$ cat config.mk
export PLATFORM = ihp-sg13g2
export DESIGN_NAME = fetch_unit
export DESIGN_NICKNAME = d
export VERILOG_FILES = /design/src/rtl/riscv_pkg.sv /design/src/rtl/fetch_buffer.sv /design/src/rtl/fetch_unit.sv
export SDC_FILE = /design/constraint.sdc
export NUM_CORES = 1
export LEC_CHECK = 0
export BUFFER_PORTS_ARGS = -buffer_cell sg13g2_buf_2
export CAP_MARGIN = 25
export CORE_UTILIZATION = 56
export DETAILED_ROUTE_END_ITERATION = 10
export GPL_TIMING_DRIVEN = 0
export HOLD_SLACK_MARGIN = 0.08
export MAX_ROUTING_LAYER = Metal4
export PLACE_DENSITY = 0.85
export SLEW_MARGIN = 0
export SYNTH_ARGS = -nofsm -noshare
export SYNTH_HDL_FRONTEND = slang
export SYNTH_SLANG_ARGS = --single-unit
$ cat constraint.sdc
create_clock -name clk -period 1.89 [get_ports clk]
set_input_delay 0.378 -clock clk [delete_from_list [all_inputs] [get_ports clk]]
set_output_delay 0.378 -clock clk [all_outputs]
set_load 0.05 [all_outputs]
$ cat src/rtl/riscv_pkg.sv
// Shared encodings for the fetch stage: PCSrc values, fetch FSM states and the canonical NOP.
package riscv_pkg;

  localparam logic [1:0]  PC_PLUS4  = 2'b00;
  localparam logic [1:0]  PC_TARGET = 2'b01;
  localparam logic [1:0]  PC_ALU    = 2'b10;
  localparam logic [31:0] INSTR_NOP = 32'h0000_0013;

  typedef enum logic [1:0] {
    IDLE    = 2'b00,
    WAIT    = 2'b01,
    DISCARD = 2'b10
  } fetch_state_e;

  // PCSrc 2'b11 aliases PC+4, so only TARGET and ALU redirect.
  function automatic logic is_redirect(input logic [1:0] src);
    return (src != PC_PLUS4) && (src != 2'b11);
  endfunction

endpackage

$ cat src/rtl/fetch_buffer.sv
// In-order instruction buffer: power-of-2 FIFO with push/pop/flush; flush overrides push and pop.
module fetch_buffer #(
  parameter int unsigned DEPTH = 2,
  parameter int unsigned WIDTH = 64
) (
  input  logic                     clk,
  input  logic                     rst,
  input  logic                     push,
  input  logic                     pop,
  input  logic                     flush,
  input  logic [WIDTH-1:0]         wdata,
  output logic [WIDTH-1:0]         rdata,
  output logic [$clog2(DEPTH):0]   count
);
  localparam int unsigned AW = $clog2(DEPTH);

  logic [WIDTH-1:0] mem [DEPTH];
  logic [AW-1:0]    wr_ptr;
  logic [AW-1:0]    rd_ptr;

  // Head reads as zero when empty so the consumer sees clean values.
  assign rdata = (count != '0) ? mem[rd_ptr] : '0;

  always_ff @(posedge clk) begin
    if (rst || flush) begin
      wr_ptr <= '0;
      rd_ptr <= '0;
      count  <= '0;
    end else begin
      if (push) begin
        mem[wr_ptr] <= wdata;
        wr_ptr      <= wr_ptr + 1'b1;
      end
      if (pop) begin
        rd_ptr <= rd_ptr + 1'b1;
      end
      case ({push, pop})
        2'b10:   count <= count + 1'b1;
        2'b01:   count <= count - 1'b1;
        default: ;
      endcase
    end
  end

endmodule

$ cat src/rtl/fetch_unit.sv
// Instruction fetch stage: owns the PC, single-outstanding imem fetch, in-order buffer of {instr, pc}.
// Build option FETCH_MISALIGN_TRAP_EN: a misaligned redirect target sets sticky misalign and halts fetch.
module fetch_unit
  import riscv_pkg::*;
#(
  parameter int unsigned     XLEN      = 32,
  parameter logic [XLEN-1:0] RESET_PC  = '0,
  parameter int unsigned     BUF_DEPTH = 2
) (
  input  logic            clk,
  input  logic            rst,
  output logic            imem_req,
  output logic [XLEN-1:0] imem_addr,
  input  logic            imem_rvalid,
  input  logic [31:0]     imem_rdata,
  output logic            instr_valid,
  output logic [31:0]     instr,
  output logic [XLEN-1:0] instr_pc,
  input  logic            instr_ready,
  input  logic [1:0]      pc_src,
  input  logic [XLEN-1:0] pc_target,
  input  logic [XLEN-1:0] alu_result,
  output logic            misalign
);
  localparam int unsigned CW = $clog2(BUF_DEPTH) + 1;
  localparam int unsigned EW = 32 + XLEN;

  fetch_state_e    state;
  logic [XLEN-1:0] fetch_pc;
  logic [XLEN-1:0] raw_target;
  logic [XLEN-1:0] new_pc;
  logic [CW-1:0]   count;
  logic [EW-1:0]   head;
  logic            retire;
  logic            redirect;
  logic            push;
  logic            room;
  logic            halt;
  logic            issue;

  assign retire     = instr_valid & instr_ready;
  assign redirect   = retire & is_redirect(pc_src);
  assign raw_target = (pc_src == PC_TARGET) ? pc_target : (alu_result & ~XLEN'(1));
  assign push       = (state == WAIT) & imem_rvalid;
  // Room after this cycle's pop: a pop implies a non-empty buffer.
  assign room       = (count < CW'(BUF_DEPTH)) | retire;
  assign issue      = (state == IDLE) & ~redirect & ~halt & room;

`ifdef FETCH_MISALIGN_TRAP_EN
  logic bad_target;
  assign bad_target = redirect & (raw_target[1:0] != 2'b00);
  assign new_pc     = raw_target;
  assign halt       = misalign;

  always_ff @(posedge clk) begin
    if (rst) begin
      misalign <= 1'b0;
    end else if (bad_target) begin
      misalign <= 1'b1;
    end
  end
`else
  assign new_pc   = raw_target & ~XLEN'(3);
  assign halt     = 1'b0;
  assign misalign = 1'b0;
`endif

  fetch_buffer #(
    .DEPTH (BUF_DEPTH),
    .WIDTH (EW)
  ) u_buf (
    .clk   (clk),
    .rst   (rst),
    .push  (push),
    .pop   (retire),
    .flush (redirect),
    .wdata ({imem_rdata, imem_addr}),
    .rdata (head),
    .count (count)
  );

  assign instr_valid       = (count != '0);
  assign {instr, instr_pc} = head;

  always_ff @(posedge clk) begin
    if (rst) begin
      state     <= IDLE;
      imem_req  <= 1'b0;
      imem_addr <= '0;
      fetch_pc  <= RESET_PC;
    end else begin
      imem_req <= 1'b0;
      if (redirect) begin
        fetch_pc <= new_pc;
      end else if (push) begin
        fetch_pc <= fetch_pc + XLEN'(4);
      end
      // A response arriving with the redirect is already dropped by the flush,
      // so WAIT only moves to DISCARD while the response is still in flight.
      case (state)
        IDLE: begin
          if (issue) begin
            imem_req  <= 1'b1;
            imem_addr <= fetch_pc;
            state     <= WAIT;
          end
        end
        WAIT: begin
          if (imem_rvalid) begin
            state <= IDLE;
          end else if (redirect) begin
            state <= DISCARD;
          end
        end
        DISCARD: begin
          if (imem_rvalid) begin
            state <= IDLE;
          end
        end
        default: state <= IDLE;
      endcase
    end
  end

endmodule
### Word level (Yosys, flattened, before mapping)

Memories as Yosys holds them, arrays and structs flattened. A register that Yosys moved wholly into a read port is not among the register bits.
Index checks and enable logic that the tools add are counted.

| word-level totals | value |
|---|---|
| memories kept | 1 |
| flip-flop bits (word level) | 71 |
| RAM bits | 128 |
| word-level logic and storage cells | 59 |
| output and inout port bits | 99 |

| operators by class | value |
|---|---|
| mux-type cells | 16 |
| bitwise operators | 8 |
| eq/ne operators | 9 |
| $lt $le $gt $ge | 1 |
| add/sub/neg operators | 5 |
| reductions and logical operators | 11 |

Memory list:

| name | depth | width | rd ports | clocked after Yosys merged registers in | wr ports | line | text |
|---|---|---|---|---|---|---|---|
| u_buf.mem | 2 | 64 | 1 | 1 | 1 | fetch_buffer.sv:17 | `logic [WIDTH-1:0] mem [DEPTH];` |

Operator list:

| cell | number |
|---|---|
| 32-bit 2-to-1 mux | 3 |
| 64-bit 2-to-1 mux | 1 |
| 32-bit by 3-bit adder with 32-bit output (second input constant) | 1 |
| 2-bit 2-to-1 mux | 4 |
| 2-bit nonzero test | 4 |
| 2-bit by 1-bit equality test with 1-bit output (second input constant) | 3 |
| 1-bit 2-to-1 mux | 6 |
| 2-bit inequality test (second input constant) | 3 |
| 2-bit case mux with 3 select lines | 1 |
| 1-bit bitwise AND | 5 |
| 2-bit equality test (second input constant) | 2 |
| 2-bit case mux with 2 select lines | 1 |
| 2-bit OR reduction | 2 |
| 3-bit inequality test (second input constant) | 1 |
| 3-bit AND reduction | 1 |
| 1-bit adder (second input constant) | 2 |
| 2-bit by 1-bit adder with 2-bit output (second input constant) | 1 |
| 2-bit logical NOT | 1 |
| 2-bit less-than comparator (second input constant) | 1 |
| 1-bit NOT | 2 |
| 2-bit AND reduction | 1 |
| 2-bit by 1-bit subtractor with 2-bit output (second input constant) | 1 |
| 1-bit logical AND | 1 |
| 1-bit logical OR | 1 |
| 1-bit bitwise OR | 1 |

### Longest topological paths before layout

Gate-level depths: netlist of the first run.

| depth | value |
|---|---|
| word-level depth | 8 |
| gate-level depth with buffers | 9 |
| mapped depth without buffers | 5 |

### Cells and area by module

Synthesis of the first run repeated with hierarchy kept, for this count alone.

| unflattened totals | value |
|---|---|
| cells, all modules | 904 |
| area, all modules | 17815.6 um^2 |

By module, submodules not included:

| module | times used | seq. area each (um^2) | area an instance (um^2) | cells an instance |
|---|---|---|---|---|
| fetch_buffer | 1 | 6515.5 | 11428.9 | 508 |
| fetch_unit | 1 | 3086.3 | 6386.7 | 396 |

### Worst setup path before layout of the first run

Ideal clock, no wire load.

| timing | value |
|---|---|
| path kind | input-to-reg |
| from | input instr_ready |
| to | memory u_buf.mem[0][10] |
| slack | 443 ps |
| data required time | 1766 ps |
| setup time | 124 ps |
| cell stages on the path | 9 |
| arrival | 1323 ps |
| path buffers | 4 |
| path through | buf_2 -> o21ai_1 -> a21oi_2 -> buf_8 -> nor3_2 -> nor2b_2 -> buf_8 -> buf_16 -> mux2_1 |

| between the ends | value |
|---|---|
| word-level cells in the longest chain between the ends | 5 |

RTL lines:

| item | line | text |
|---|---|---|
| start, declared | fetch_unit.sv:19 | `input logic instr_ready,` |
| 1-bit bitwise AND | fetch_unit.sv:41 | `assign retire = instr_valid & instr_ready;` |
| 1-bit bitwise AND | fetch_unit.sv:42 | `assign redirect = retire & is_redirect(pc_src);` |
| 1-bit logical OR | fetch_buffer.sv:25 | `if (rst \|\| flush) begin` |
| 1-bit 2-to-1 mux | fetch_buffer.sv:25 |  |
| 1-bit 2-to-1 mux (implied by the code) | fetch_buffer.sv:31 | `mem[wr_ptr] <= wdata;` |
| end, declared | fetch_buffer.sv:17 |  |

Every way passes these cells.

### Worst setup path after layout of the first run

| timing | value |
|---|---|
| from | register u_buf.count[1] |
| to | memory u_buf.mem[0][46] |

| between the ends | value |
|---|---|
| word-level cells in the longest chain between the ends | 6 |

RTL lines:

| item | line | text |
|---|---|---|
| start, declared | fetch_buffer.sv:13 | `output logic [$clog2(DEPTH):0] count` |
| start signal, assigned | fetch_buffer.sv:38 | `2'b10: count <= count + 1'b1;` |
| start signal, assigned | fetch_buffer.sv:39 | `2'b01: count <= count - 1'b1;` |
| 2-bit nonzero test | fetch_unit.sv:82 | `assign instr_valid = (count != '0);` |
| 1-bit bitwise AND | fetch_unit.sv:41 |  |
| 1-bit bitwise AND | fetch_unit.sv:42 |  |
| 1-bit logical OR | fetch_buffer.sv:25 |  |
| 1-bit 2-to-1 mux | fetch_buffer.sv:25 |  |
| 1-bit 2-to-1 mux (implied by the code) | fetch_buffer.sv:31 |  |

Every way passes these cells.

==> results.txt, run 1 <==
CTS buffer count = 49
Area growth, synth to finish = 30.0%
Placement Cell Area = 21400 um2
H-tree depth = 5
Maxcap violations = 0
Status = complete, but fails checks
Die Ht = 213 um
Netlist Area Pre-Place = 17800 um2
HPWL after detailed placement = 29.6 mm
Min-Delay Startpoint = imem_rvalid
Setup TNS = 0 ns
Critical path startpoint = u_buf.count[1]
WL Metal2 = 20.6 mm
Std cell rows = 46
Metal3 WL = 16.0 mm
Initial antenna violation count = 0
Crit-path max FO = 8
WP data required = 2.14 ns
Startpoint types = register
Yosys Warn Count = 1
P_leak = 664 nW
Clk slew on worst S/H paths = 0.03 ns
Predominant post-synthesis flop cell = dfrbpq_1
Drt wl/cell = 26.8 um
Top post-synthesis cells by area = dfrbpq_1 (53%), mux2_1 (16%), a21oi_1 (6.1%)
Placer Congestion = 0.741
Routed WL = 37.8 mm
Synth cell types = 34
Total gr overflow = 0
Worst r2r src = u_buf.count[1]
Yosys top cell by area = dfrbpq_1
Max-fanout violation count = 1
Routed vias = 7904
Most frequent cells after synthesis = dfrbpq_1 (192), mux2_1 (157), nand2_1 (137)
Pwr per Cell Area = 472 nW/um2
WL Metal4 = 1.28 mm
Tap cell count = 0
Maximum vdd ir drop = 0.00609 V
Flops & latches, synth = 192
Slew Limit Fails = 0
1st-iter DRT viols = 339
Slew Limit Headroom = 87.7%
Die W = 213 um
Die area = 45500 um2
Starting Density = 57.7%
Share of layout cells above drive strength 1 = 22.1%
Global-route wire length before repair = 57.6 mm
Most frequent cell after synthesis = dfrbpq_1
Final clock skew = 0.00713 ns
Final Setup Violations = 0
Kind of critical path = reg -> reg
Sequential area share after synthesis = 52.8%
Hold Path Class = in -> reg
Crit path cell chain = buf_16, o21ai_1, buf_2, a21oi_2, buf_8, buf_1, nor3_2, nor2b_2, buf_8, buf_16, buf_2, mux2_1
CTS tree = done
Synth top area share = 52.8%
CP max stage delay = 0.20 ns
DRT antenna net count = 0
Avg Synthesized Cell Area = 19.4 um2
Vias/cell = 5.60
Largest net degree at the start of global routing = 17
Max Fclk = 558 MHz
Post-layout min period = 1.79 ns
Worst Tran Pin Value = 0.310 ns
Clk Latency, worst-skew pair = 0.37 ns
Vias in the first global route = 8330
Post-synthesis cell count = 916
Maximum clock path buffer count = 3
I/O pin cnt = 201
Remaining routing DRC violations = 0
Crit path capture type = register
DR pass1 iterations = 4
Tot GR Track Use = 15.2%
Fin crit share = 94.8%
Nets = 1515
# diodes = 0
Final Cell Area = 23100 um2
Final-report hold violation count = 0
Slowest cell on the critical path = dfrbpq_1
Clock root buffer = buf_8
Clock sink count = 192
I/O Buffers = 189
Failing checks = fanout limit
Core Footprint = 30900 um2
Worst Path Arrival = 2.04 ns
[worst max-delay path: cells and delay by family, from the launching register on]
| kind | cells | cell delay, ns |
|---|---|---|
| AOI/OAI and AO/OA | 2 | 0.13 |
| DFF | 1 | 0.20 |
| buffers and inverters | 7 | 0.83 |
| muxes | 1 | 0.20 |
| and+or+nand+nor | 2 | 0.31 |
[registers in the layout, indices dropped and copies added, names as in the netlist, named ones only]
register	flops
u_buf.mem	124
fetch_pc	30
state	2
u_buf.rd_ptr	1
imem_addr	30
imem_req	1
u_buf.count	2
u_buf.wr_ptr	1
[what timing repair did]
item                                    CTS  global route
endpoints found under the setup margin  157           141
gates cloned                              0             0
resized for setup                        42            17
hold buffers                              0             0
pin swaps                                 1             2
setup buffers                             3             3
[through the flow]
step	total power [mW]	instances	util, %	hold slack [ns]	setup WS [ns]
after detailed placement	7.18	1358	69.2	0.310	-0.276
after global routing	11.2	1411	74.9	0.138	-0.0251
after CTS	10.9	1408	74.6	0.141	0.00696
after floorplan	6.87	1111	-	0.293	0.443
after global placement	7.10	1300	67.8	0.308	0.167
final	10.9	1411	74.9	0.164	0.0982
[cell type report]
class | instances | area, um2
Buffer | 84 | 1200
Timing Repair Buffer | 253 | 2400
Multi-Input combinational cell | 624 | 7130
Clock buffer | 49 | 1500
Fill cell | 1293 | 7740
Sequential cell | 192 | 9410
Inverter | 12 | 65.3
Tie cell | 197 | 1430
[cells by family after synthesis]
kind of cell | synth area share, %
buffers and inverters | 7.18
XOR/XNOR | 2.45
AND/OR/NAND/NOR | 13.7
other | 0.0815
multiplexers | 16.0
flip-flops | 52.8
AO/OA/AOI/OAI | 7.79
[report_power, final]
group	internal (mW)	switching, mW	total, mW
combinational	0.478	0.486	0.964
clock	2.51	1.23	3.74
sequential	6.06	0.149	6.21
total	9.05	1.86	10.9
[cell usage in the layout (no fill, tap or decap), drive strengths merged]
cell    count
nor2       13
o21ai      28
nand4       9
or4         1
a21o        3
nand2     137
xnor2      23
dfrbpq    192
inv        12
xor2        7
tiehi     192
mux2      157
nand3b      1
and2        1
and4        2
nand2b     64
nor3       15
buf       386
tielo       5
nor2b       4
nand3      16
nor4       18
and3        1
a21oi     120
or3         2
or2         2
[path summary, 6_finish.rpt]
kind,endpoint,slack (ns),cells after the start
worst max-delay path,u_buf.mem[0][46],0.1,12
worst max register to register,u_buf.mem[0][46],0.1,12
worst min register to register,u_buf.mem[1][15],0.32,1
worst min-delay path,state[1],0.16,2
[layer usage]
| layer | part of all wire (%) | GRT usage (%) |
|---|---|---|
| Metal2 | 54 | 28.0 |
| Metal3 | 42 | 16.6 |
| Metal4 | 3.4 | 0.466 |
| Metal5 | 0 | - |
(Power assumes the default switching activity.)
==> inputs of run 2 (changes only) <==
- CELL_PAD_IN_SITES_DETAIL_PLACEMENT: default -> 1
- CELL_PAD_IN_SITES_GLOBAL_PLACEMENT: default -> 1
- CORE_MARGIN: default -> 20
- CORE_UTILIZATION: 56 -> 46
- PLACE_DENSITY: 0.85 -> 0.86
==> results.txt, run 2 (synthesized netlist as in run 1, its figures left out) <==
Status = complete, but fails checks (unchanged)
Failing checks = fanout limit (unchanged)
Vias in the first global route = 8628 (was 8330)
CTS tree = done (unchanged)
Cell family contributing the most delay on the critical path = buffers and inverters (unchanged)
DR pass1 iterations = 4 (unchanged)
Most frequent cells in the layout = buf_2 (203), tiehi (192), dfrbpq_1 (191), mux2_1 (157), nand2_1 (137) (was buf_2 (215), tiehi (192), dfrbpq_1 (191), mux2_1 (157), nand2_1 (137))
Area of the multi-input gates = 7160 um2 (was 7130 um2)
1st-iter DRT viols = 370 (was 339)
Most common cell after layout, fill and taps aside = buf_2 (unchanged)
I/O Buffers = 189 (unchanged)
Max-fanout violation count = 1 (unchanged)
H-tree depth = 5 (unchanged)
Worst Tran Pin Value = 0.306 ns (was 0.310 ns)
Drt wl/cell = 29.8 um (was 26.8 um)
Crit-path max FO = 8 (unchanged)
DRT antenna net count = 0 (unchanged)
Largest net degree at the start of global routing = 17 (unchanged)
Nets = 1516 (was 1515)
Register Area = 9410 um2 (unchanged)
Area growth, synth to finish = 31.1% (was 30.0%)
Setup TNS = 0 ns (unchanged)
Crit path capture type = register (unchanged)
Die Ht = 237 um (was 213 um)
Placer Congestion = 0.703 (was 0.741)
Crit path cell chain = buf_16, o21ai_1, buf_2, a21oi_2, buf_8, buf_2, nor3_2, nor2b_2, buf_8, buf_16, buf_2, mux2_1 (was buf_16, o21ai_1, buf_2, a21oi_2, buf_8, buf_1, nor3_2, nor2b_2, buf_8, buf_16, buf_2, mux2_1)
Place WS = -0.295 ns (was -0.276 ns)
Pwr per Cell Area = 470 nW/um2 (was 472 nW/um2)
Final-report hold violation count = 0 (unchanged)
Slew Limit Headroom = 87.8% (was 87.7%)
Routed vias = 7796 (was 7904)
Maximum vdd ir drop = 0.00965 V (was 0.00609 V)
Largest regs = u_buf.mem (124), fetch_pc (30), imem_addr (30) (unchanged)
Max Fclk = 555 MHz (was 558 MHz)
# diodes = 0 (unchanged)
Metal3 WL = 17.3 mm (was 16.0 mm)
Vias/cell = 5.52 (was 5.60)
Hold Path Class = in -> reg (unchanged)
Clock root buffer = buf_8 (unchanged)
Slowest cell on the critical path = dfrbpq_1 (unchanged)
WL Metal4 = 890 um (was 1.28 mm)
Tot GR Track Use = 13.7% (was 15.2%)
Global-route wire length before repair = 63.2 mm (was 57.6 mm)
Slack of the critical path = 0.0868 ns (was 0.0982 ns)
Final clock skew = 0.00568 ns (was 0.00713 ns)
Fillers = 2382 (was 1293)
Largest Register = u_buf.mem (unchanged)
Share of layout cells above drive strength 1 = 22.7% (was 22.1%)
I/O pin cnt = 201 (unchanged)
Kind of critical path = reg -> reg (unchanged)
Cts hold-fix bufs = 0 (unchanged)
Post-layout min period = 1.80 ns (was 1.79 ns)
Max reg flops = 124 (unchanged)
CTS buffer count = 49 (unchanged)
Maximum clock path buffer count = 3 (unchanged)
Initial antenna violation count = 0 (unchanged)
Clk slew on worst S/H paths = 0.03 ns (about the same)
Std cell rows = 51 (was 46)
WP buf/inv = 7 (unchanged)
Fin crit share = 95.4% (was 94.8%)
WP data required = 2.14 ns (about the same)
Total gr overflow = 0 (unchanged)
P_leak = 933 nW (was 664 nW)
Clock sink count = 192 (unchanged)
Most used cell, CP = buf_2
Startpoint types = register (unchanged)
Routed WL = 42.1 mm (was 37.8 mm)
Clk Latency, worst-skew pair = 0.37 ns (about the same)
Die area = 56000 um2 (was 45500 um2)
Die W = 237 um (was 213 um)
Worst Path Arrival = 2.05 ns (was 2.04 ns)
Starting Density = 47.0% (was 57.7%)
HPWL after detailed placement = 32.7 mm (was 29.6 mm)
Maxcap violations = 0 (unchanged)
Final Setup Violations = 0 (unchanged)
Core Footprint = 37800 um2 (was 30900 um2)
Remaining routing DRC violations = 0 (unchanged)
WL Metal2 = 23.9 mm (was 20.6 mm)
Slew Limit Fails = 0 (unchanged)
CP max stage delay = 0.20 ns (about the same)
Tap cell count = 0 (unchanged)
run 2: report_power, final:
group	switching (mW)	internal, mW
Sequential	0.154	6.06
Combinational	0.503	0.490
Clock	1.24	2.51
Total	1.90	9.06
run 2: metrics by stage:
step	hold slack (ns)	utilization, %	power (mW)	std cells	area (um2)
after CTS	0.126	60.9	11.0	1410	23100
after detailed placement	0.310	56.4	7.19	1358	21400
final	0.151	61.7	11.0	1412	23300
after global placement	0.308	55.3	7.11	1300	20900
after global routing	0.125	61.7	11.3	1412	23300
after floorplan	0.293	-	6.87	1111	19200
run 2: final cells by class:
type	instances	share of cell area, %
sequential	192	40.3
multi-input combinational	624	30.7
timing repair buffer	253	10.9
clock buffer	49	6.45
tie	197	6.13
buffer	85	5.22
inverter	12	0.280
run 2: path summary, 6_finish.rpt:
path	start	depth (start not counted)	slack, ns	endpoint
worst min-delay path	imem_rvalid	2	0.15	state[1]
worst max-delay path	u_buf.count[1]	12	0.09	u_buf.mem[0][26]
worst min register to register	u_buf.mem[1][8]	1	0.31	u_buf.mem[1][8]
worst max register to register	u_buf.count[1]	12	0.09	u_buf.mem[0][26]
run 2: timing repair:
item,CTS,global route
setup buffers,4,2
gates resized for setup,47,48
setup endpoints to repair,159,152
pin swaps,1,1
run 2: metal layers:
layer | GRT usage (%) | vias to the layer above | share of wire, %
Metal1 | - | 4086 | -
Metal2 | 26.0 | 3602 | 57
Metal3 | 14.6 | 108 | 41
Metal4 | 0.196 | 0 | 2.1
Metal5 | - | - | 0
